`src/rtl/digit_encoder.sv`:
```
// Digit-to-UART frame encoder.
// Latches four BCD-style digits on a send request, bit-reverses the 16-bit
// word and hands it to a byte-wide UART transmitter as two bytes, high first.
// Each byte waits for the transmitter's busy flag to rise and then fall.
// A transmitter that never acknowledges a byte aborts the frame and raises a
// sticky error.

module digit_encoder #(
  parameter int unsigned TIMEOUT = 1023
) (
  input  logic       clk,
  input  logic       reset,
  input  logic [3:0] digit0,
  input  logic [3:0] digit1,
  input  logic [3:0] digit2,
  input  logic [3:0] digit3,
  input  logic       send,
  input  logic       Tx_BUSY,
  output logic [7:0] Tx_DATA,
  output logic       Tx_WR,
  output logic       busy,
  output logic       done,
  output logic       error
);

  typedef enum logic [2:0] {
    StIdle,
    StWrHi,
    StWaitHiUp,
    StWaitHiDn,
    StWrLo,
    StWaitLoUp,
    StWaitLoDn,
    StFin
  } state_e;

  // Reset value of the digit latch: four blank digits.
  localparam logic [15:0] BlankWord  = 16'hBBBB;
  localparam logic [15:0] TimeoutVal = 16'(TIMEOUT);

  state_e      state_q, state_d;
  logic [15:0] word_q, word_d;
  logic [15:0] word_rev;
  logic [15:0] cnt_q, cnt_d;
  logic [15:0] cnt_inc;
  logic        timeout_hit;
  logic [7:0]  tx_data_q, tx_data_d;
  logic        tx_wr_q, tx_wr_d;
  logic        error_q, error_d;

  // Bit-reverse the latched word so the receiver rebuilds the digits.
  always_comb begin
    word_rev = '0;
    for (int i = 0; i < 16; i++) begin
      word_rev[i] = word_q[15-i];
    end
  end

  // Saturating increment of the acknowledge-wait counter.
  always_comb begin
    cnt_inc     = (cnt_q == 16'hFFFF) ? cnt_q : cnt_q + 16'd1;
    timeout_hit = (cnt_inc >= TimeoutVal);
  end

  // State register.
  always_ff @(posedge clk) begin
    if (reset) begin
      state_q <= StIdle;
    end else begin
      state_q <= state_d;
    end
  end

  // Next-state logic.
  always_comb begin
    state_d = state_q;
    unique case (state_q)
      StIdle: begin
        if (send) state_d = StWrHi;
      end
      StWrHi: begin
        if (!Tx_BUSY) state_d = StWaitHiUp;
      end
      StWaitHiUp: begin
        if (Tx_BUSY)          state_d = StWaitHiDn;
        else if (timeout_hit) state_d = StIdle;
      end
      StWaitHiDn: begin
        if (!Tx_BUSY) state_d = StWrLo;
      end
      StWrLo: begin
        if (!Tx_BUSY) state_d = StWaitLoUp;
      end
      StWaitLoUp: begin
        if (Tx_BUSY)          state_d = StWaitLoDn;
        else if (timeout_hit) state_d = StIdle;
      end
      StWaitLoDn: begin
        if (!Tx_BUSY) state_d = StFin;
      end
      StFin: begin
        // A send seen here is deliberately dropped; only IDLE accepts.
        state_d = StIdle;
      end
      default: state_d = StIdle;
    endcase
  end

  // Datapath next values: digit latch, strobe/byte, counter, sticky error.
  always_comb begin
    word_d    = word_q;
    tx_data_d = tx_data_q;
    tx_wr_d   = 1'b0;
    cnt_d     = cnt_q;
    error_d   = error_q;
    unique case (state_q)
      StIdle: begin
        if (send) begin
          word_d  = {digit3, digit2, digit1, digit0};
          error_d = 1'b0;
          cnt_d   = '0;
        end
      end
      StWrHi: begin
        if (!Tx_BUSY) begin
          tx_wr_d   = 1'b1;
          tx_data_d = word_rev[15:8];
          cnt_d     = '0;
        end
      end
      StWrLo: begin
        if (!Tx_BUSY) begin
          tx_wr_d   = 1'b1;
          tx_data_d = word_rev[7:0];
          cnt_d     = '0;
        end
      end
      StWaitHiUp, StWaitLoUp: begin
        if (!Tx_BUSY) begin
          cnt_d = cnt_inc;
          if (timeout_hit) error_d = 1'b1;
        end
      end
      default: ;
    endcase
  end

  // Datapath registers; strobe and byte are registered so they leave together.
  always_ff @(posedge clk) begin
    if (reset) begin
      word_q    <= BlankWord;
      tx_data_q <= 8'h00;
      tx_wr_q   <= 1'b0;
      cnt_q     <= '0;
      error_q   <= 1'b0;
    end else begin
      word_q    <= word_d;
      tx_data_q <= tx_data_d;
      tx_wr_q   <= tx_wr_d;
      cnt_q     <= cnt_d;
      error_q   <= error_d;
    end
  end

  // Outputs: busy/done decode directly from state so they switch together.
  always_comb begin
    Tx_DATA = tx_data_q;
    Tx_WR   = tx_wr_q;
    error   = error_q;
    done    = (state_q == StFin);
    busy    = (state_q != StIdle) && (state_q != StFin);
  end

  // A strobe is always followed by a wait state, never by another strobe.
  always_ff @(posedge clk) begin
    if (!reset) begin
      assert (!(tx_wr_q && tx_wr_d));
    end
  end

endmodule

```
`config.mk`:
```
export PLATFORM = asap7
export DESIGN_NAME = digit_encoder
export DESIGN_NICKNAME = d
export VERILOG_FILES = /design/src/rtl/digit_encoder.sv
export SDC_FILE = /design/constraint.sdc
export NUM_CORES = 1
export LEC_CHECK = 0
export ABC_AREA = 1
export ABC_CLOCK_PERIOD_IN_PS = 490
export BUFFER_PORTS_ARGS = -buffer_cell BUFx2_ASAP7_75t_R
export CAP_MARGIN = 20
export CORE_ASPECT_RATIO = 1.5
export CORE_MARGIN = 2.5
export CORE_UTILIZATION = 53
export CORNER = WC
export CTS_CLUSTER_DIAMETER = 20
export CTS_CLUSTER_SIZE = 28
export DETAILED_ROUTE_END_ITERATION = 16
export GPL_TIMING_DRIVEN = 0
export PLACE_DENSITY = 0.77
export SETUP_SLACK_MARGIN = 15.0
export SLEW_MARGIN = 20
export SYNTH_ARGS = -nofsm -noshare
export SYNTH_HDL_FRONTEND = slang
export SYNTH_SLANG_ARGS = --single-unit
```
`constraint.sdc`:
```
# times in ps, capacitances in fF
create_clock -name clk -period 490 [get_ports clk]
set_clock_uncertainty 15 [all_clocks]
set_input_delay 147 -clock clk [delete_from_list [all_inputs] [get_ports clk]]
set_output_delay 147 -clock clk [all_outputs]
set_load 1 [all_outputs]
```
==> results of run 1 <==
==> cells in the mapped netlist (all sizes together), types with 2 or more instances <==
library cell	number	area, sq um
INV	48	2.25
DFFHQN	45	13.1
NOR2	34	3.27
AND2	30	2.62
NAND2	27	2.83
BUF	21	1.63
OR3	20	1.75
AND3	19	1.66
AO21	19	1.66
OA21	18	1.84
AO32	10	1.17
AOI21	10	1.17
OAI21	8	0.933
OAI22	5	0.729
NAND3	4	0.773
OA211	4	0.467
AND4	2	0.219
AO31	2	0.467
AOI211	2	0.350
XOR2	2	0.321
==> worst register-to-register path: cells and delay by family (launching register included) <==
kind	cells	stage delay [ps]
simple gates	8	269
compound gates	1	32
buf+inv	1	42
flops	1	99
==> worst paths after layout <==
kind,from,endpoint,slack [ps],cells after the start
setup / recovery,state_q[2],busy,5,5
hold / removal,reset,state_q[0],92,3
setup reg to reg,cnt_q[4],error,12,10
hold reg to reg,error,error,103,3
==> sequential cells by signal, indices dropped and copies added, names as in the netlist <==
| name | cells |
|---|---|
| word_q | 16 |
| Tx_WR | 1 |
| cnt_q | 16 |
| Tx_DATA | 8 |
| state_q | 3 |
| error | 1 |
==> routing by layer <==
layer	wire length [microns]	part of all wire, %
M4	75	9.1
M3	456	56
M6	0	0
M5	27	3.3
M2	262	32
M7	0	0
==> kinds of logic after synthesis <==
family          after synthesis  synth area share (%)
xor+xnor                      2                 0.812
simple gates                138                  33.9
compound gates               78                  22.2
buf+inv                      69                  9.82
flops                        45                  33.2
==> cell type report <==
cell class	count	area share, %
multi-input combinational	218	47.2
clock inverter	1	0.148
timing repair buffer	76	11.5
inverter	48	4.65
clock buffer	7	1.87
tap	76	4.51
sequential	45	26.7
buffer	20	3.50
==> stage by stage <==
stage / hold slack, ps / TNS, ps / area [sq um] / utilization [%]
floorplan: 91.7 / -1.84 / 39.5 / -
global placement: 100 / -483 / 44.0 / 61.5
detailed placement: 101 / -529 / 44.0 / 61.5
CTS: 89.0 / 0 / 48.0 / 67.2
global route: 88.8 / -12.5 / 49.2 / 68.8
finish: 91.6 / 0 / 49.2 / 68.8
==> what timing repair did <==
action | CTS | global route
pin swaps | 6 | 12
setup buffers | 31 | 13
gates cloned | 1 | 0
gates resized for setup | 22 | 7
endpoints found under the setup margin | 22 | 16
==> power by group through the flow <==
stage | clock network (W) | logic (W) | registers (W)
3_5_place_dp | 0 | 0.000140 | 0.000132
2_1_floorplan | 0 | 0.000118 | 0.000131
4_1_cts | 0.0000570 | 0.000156 | 0.000127
6_report | 0.0000563 | 0.000159 | 0.000127
3_3_place_gp | 0 | 0.000139 | 0.000132
5_1_grt | 0.0000591 | 0.000167 | 0.000128
==> impl_metrics.csv, run 1 <==
group,metric,value,unit
outcome,status,"completed",
floorplanning,die-width,12.0,microns
layout,layout_commonest_cell,"BUFx2",
clock_network,h-tree-depth,2,
worst_setup_path,path_buf_inv,3,
clock_network,cts_tree,"built",
grt,grt_usage,5.14,%
routing,route.detailed.drc,0,
clock_network,clockBufferDepth,2,
sta,period_needed,485,ps
pwr,leakage,653,nW
grt,grt_use_m2,7.83,%
placed_design,place.gp.congestion,0.567,
worst_setup_path,cpMostUsedCell,"BUFx3",
pwr,combPwrFrac,46.4,%
job,cap_violations,0,
grt,first_global_vias,2880,
sta,setup-violations-final,0,
placed_design,place_hpwl,604,microns
floorplanning,die_h,15.6,microns
worst_setup_path,worst_setup_path_start_kind,"register",
worst_setup_path,required,328,ps
pwr,vdd_drop_max,0.00283,V
routing,wl_per_cell,1.67,microns
synthesis,synth-main-ff-cell,"DFFHQNx1",
clock_network,cts_inserted_buffers,5,
routing,drt_first_pass_iters,4,
synthesis,ys_ff_latch,45,
routing,via_count,2986,
layout,fin_cells,491,
floorplanning,initial_core_util,55.2,%
layout,diodes,0,
sta,finalCritPeriodShare,99.0,%
sta,max_freq,2.06,GHz
synthesis,yosysSeqAreaShare,33.2,%
grt,grt_busiest_layer,"M3",
worst_setup_path,crit_arrival,323,ps
grt,grtUsagem3,12.6,%
floorplanning,core_area,71.5,sq um
grt,grt_overflow,0,
pwr,powerDensity,6960,nW/um^2
routing,routed_via_density,6.08,
routing,ant_nets,0,
placed_design,port_buffers,31,
floorplanning,row_count,38,
synthesis,synth_area,39.5,sq um
min_path,hold_class,"primary input to register",
worst_setup_path,crit_family,"flip-flops",
clock_network,cts.sinks,45,
grt,use_m4,2.57,%
layout,fin_nets,434,
sta,hold_viol,0,
layout,multi_input_area,23.2,sq um
pwr,swShare,34.1,%
sta,maxSlewHeadroom,65.3,%
synthesis,yosysWarnings,1,
synthesis,avgSynthCellArea,0.119,sq um
synthesis,synthCells,332,
clock_network,clock-root-buffer,"BUFx2",
grt,grt_start_max_net_pins,19,
worst_setup_path,cp_cell_sequence,"BUFx3 > AND3x4 > BUFx6f > NOR2x2 > BUFx3",
grt,grt_pass1_wl,1.29,mm
pwr,p_int,0.000225,W
clock_network,cts-hold-fix-buffers,0,
worst_setup_path,max_stage_delay,94,ps
synthesis,syn-num-nets,352,
layout,regArea,13.1,sq um
floorplanning,die_area,188,sq um
sta,tightest_slew,111,ps
routing,drt-initial-drc-count,39,
worst_setup_path,critPathMaxFanout,4,
placed_design,place_ws,-40.2,ps
layout,final_cell_mix,"BUFx2, DFFHQNx1, INVx1",
routing,drt-total-wl,821,microns
sta,layout_setup_ws,4.75,ps
layout,drive_gt1_share,46.0,%
worst_setup_path,cp-end-kind,"primary output",
pwr,p_switching,0.000117,W
layout,syn2layout_area_growth,24.6,%
clock_network,path_clk_slew,65,ps
placed_design,placed_cells,439,
sta,rsz0062_at_grt,"true",
clock_network,clkLatencyLatePin,84,ps
synthesis,ys_types,30,
floorplanning,io_pins,32,
synthesis,async_flop_share,0,%
worst_setup_path,slowest_stage,"DFFHQNx1",
pwr,total_power,0.000342,W
worst_setup_path,path_class,"register to primary output",
pwr,seq_power_share,37.1,%
sta,final_max_slew_viol_count,0,
layout,n_fill_cell,384,
pwr,clock_power_share,16.5,%
(Power assumes the default switching activity.)
==> inputs of run 2 (changes only) <==
--- a/config.mk
+++ b/config.mk
@@ -11,13 +11,14 @@
 export CAP_MARGIN = 20
 export CORE_ASPECT_RATIO = 1.5
 export CORE_MARGIN = 2.5
-export CORE_UTILIZATION = 53
+export CORE_UTILIZATION = 55
 export CORNER = WC
+export CTS_BUF_LIST = BUFx4_ASAP7_75t_R
 export CTS_CLUSTER_DIAMETER = 20
 export CTS_CLUSTER_SIZE = 28
 export DETAILED_ROUTE_END_ITERATION = 16
 export GPL_TIMING_DRIVEN = 0
-export PLACE_DENSITY = 0.77
+export PLACE_DENSITY = 0.8
 export SETUP_SLACK_MARGIN = 15.0
 export SLEW_MARGIN = 20
 export SYNTH_ARGS = -nofsm -noshare
==> impl_metrics.csv, run 2 (same netlist as run 1, synthesis figures left out) <==
group,metric,value,unit
clock_network,path_clk_slew,42,ps
worst_setup_path,rrSetupSlack,23,ps
placed_design,place_ws,-42.0,ps
worst_setup_path,critPathMaxFanout,5,
grt,grt_use_m2,8.81,%
worst_setup_path,reg2reg_depth,11,
clock_network,cts-hold-fix-buffers,0,
routing,via_count,2840,
layout,syn2layout_area_growth,23.2,%
floorplanning,die-width,11.9,microns
clock_network,clock-root-buffer,"BUFx4",
sta,finalCritPeriodShare,98.3,%
placed_design,dpl-instance-area,43.9,sq um
layout,fin_cells,486,
sta,layout_setup_ws,8.19,ps
layout,layout_commonest_cell,"BUFx2",
layout,diodes,0,
worst_setup_path,cp_cell_sequence,"BUFx6f > AND3x4 > BUFx6f > NOR2x2 > BUFx3",
worst_setup_path,max_stage_delay,87,ps
pwr,powerDensity,6830,nW/um^2
sta,tightest_slew,112,ps
placed_design,port_buffers,31,
grt,grt_overflow,0,
sta,period_needed,482,ps
grt,use_m4,2.74,%
layout,final_cell_area,48.6,sq um
sta,final_max_slew_viol_count,0,
grt,grtUsagem3,12.4,%
routing,routed_via_density,5.84,
floorplanning,die_h,15.4,microns
clock_network,clockBufferDepth,2,
layout,final_cell_mix,"BUFx2, DFFHQNx1, INVx1",
grt,grt_start_max_net_pins,19,
floorplanning,io_pins,32,
placed_design,place_hpwl,586,microns
routing,route.detailed.drc,0,
worst_setup_path,required,328,ps
worst_setup_path,r2r_end,"error",
worst_setup_path,worstReg2RegStart,"cnt_q[0]",
min_path,min_path_cells,3,
grt,first_global_vias,2841,
routing,drt_first_pass_iters,3,
placed_design,place.gp.congestion,0.553,
clock_network,clkLatencyLatePin,84,ps
worst_setup_path,crit_arrival,320,ps
pwr,leakage,642,nW
min_path,hold_class,"primary input to register",
sta,maxSlewHeadroom,65.1,%
clock_network,h-tree-depth,2,
floorplanning,core_area,68.5,sq um
sta,rsz0062_at_grt,"true",
grt,grt_usage,5.37,%
sta,setup-violations-final,0,
routing,drt-total-wl,781,microns
floorplanning,initial_core_util,57.6,%
routing,drt-initial-drc-count,53,
routing,wl_per_cell,1.61,microns
routing,ant_nets,0,
layout,utilization,71.0,%
sta,max_freq,2.08,GHz
sta,hold_viol,0,
layout,fin_nets,431,
pwr,total_power,0.000332,W
worst_setup_path,slowest_stage,"DFFHQNx1",
floorplanning,die_area,183,sq um
layout,drive_gt1_share,45.4,%
clock_network,cts_tree,"built",
pwr,vdd_drop_max,0.00178,V
floorplanning,row_count,37,
grt,grt_busiest_layer,"M3",
job,cap_violations,0,
min_path,whs_endpoint,"state_q[0]",
clock_network,cts_inserted_buffers,5,
worst_setup_path,worst_setup_path_start_kind,"register",
worst_setup_path,cp-end-kind,"primary output",
worst_setup_path,path_class,"register to primary output",
placed_design,placed_cells,437,
clock_network,cts.sinks,45,
grt,grt_pass1_wl,1.27,mm
worst_setup_path,cpMostUsedCell,"BUFx6f",
min_path,min_from,"reset",
outcome,status,"completed",
## run 2: worst max-delay path, delay by kind of cell, from the launching register on
kind	cells	cell delay [ps]
and+or+nand+nor	2	58
DFF	1	87
buffers and inverters	3	89
## run 2: what timing repair did
action	in CTS	in global routing
hold endpoints to repair	0	0
resized for setup	19	6
setup endpoints to repair	16	16
setup buffers	29	12
cloned	1	0
pin swaps	5	12
## run 2: where the power goes
part / switching, W / internal [W]
Clock: 0.0000298 / 0.0000171
Combinational: 0.0000784 / 0.0000791
Sequential: 0.00000918 / 0.000118
Total: 0.000117 / 0.000214
## run 2: worst max path at each step
stage | cells after the start | endpoint | slack [ps] | start
final | 5 | busy | 8 | state_q[0]
after global routing | 5 | busy | -3 | state_q[0]
after CTS | 5 | busy | 8 | state_q[2]
after detailed placement | 11 | state_q[0] | -42 | cnt_q[1]
after global placement | 11 | state_q[0] | -35 | cnt_q[1]
after floorplan | 11 | state_q[0] | -2 | cnt_q[1]
## run 2: stage by stage
stage / hold WS [ps] / setup TNS, ps
2_1_floorplan: 91.7 / -1.84
5_1_grt: 96.0 / -3.00
4_1_cts: 96.6 / 0
3_3_place_gp: 99.5 / -465
3_5_place_dp: 99.3 / -503
6_report: 97.4 / 0
## run 2: cell type report
class                      instances  area, sq um
clock inverter                     3        0.262
sequential                        45         13.1
timing repair buffer              73         5.44
clock buffer                       5        0.510
fill                             366         19.9
tap                               74         2.16
inverter                          48         2.29
multi-input combinational        218         23.1
buffer                            20         1.71
## run 2: metal layers
| metal | share of wire, % | wire length [microns] | vias up |
|---|---|---|---|
| M4 | 8.3 | 65 | 19 |
| M3 | 56 | 435 | 93 |
| M2 | 33 | 254 | 1484 |
| M1 | - | - | 1244 |
| M5 | 3.3 | 26 | 0 |
| M7 | 0 | 0 | - |
| M6 | 0 | 0 | 0 |
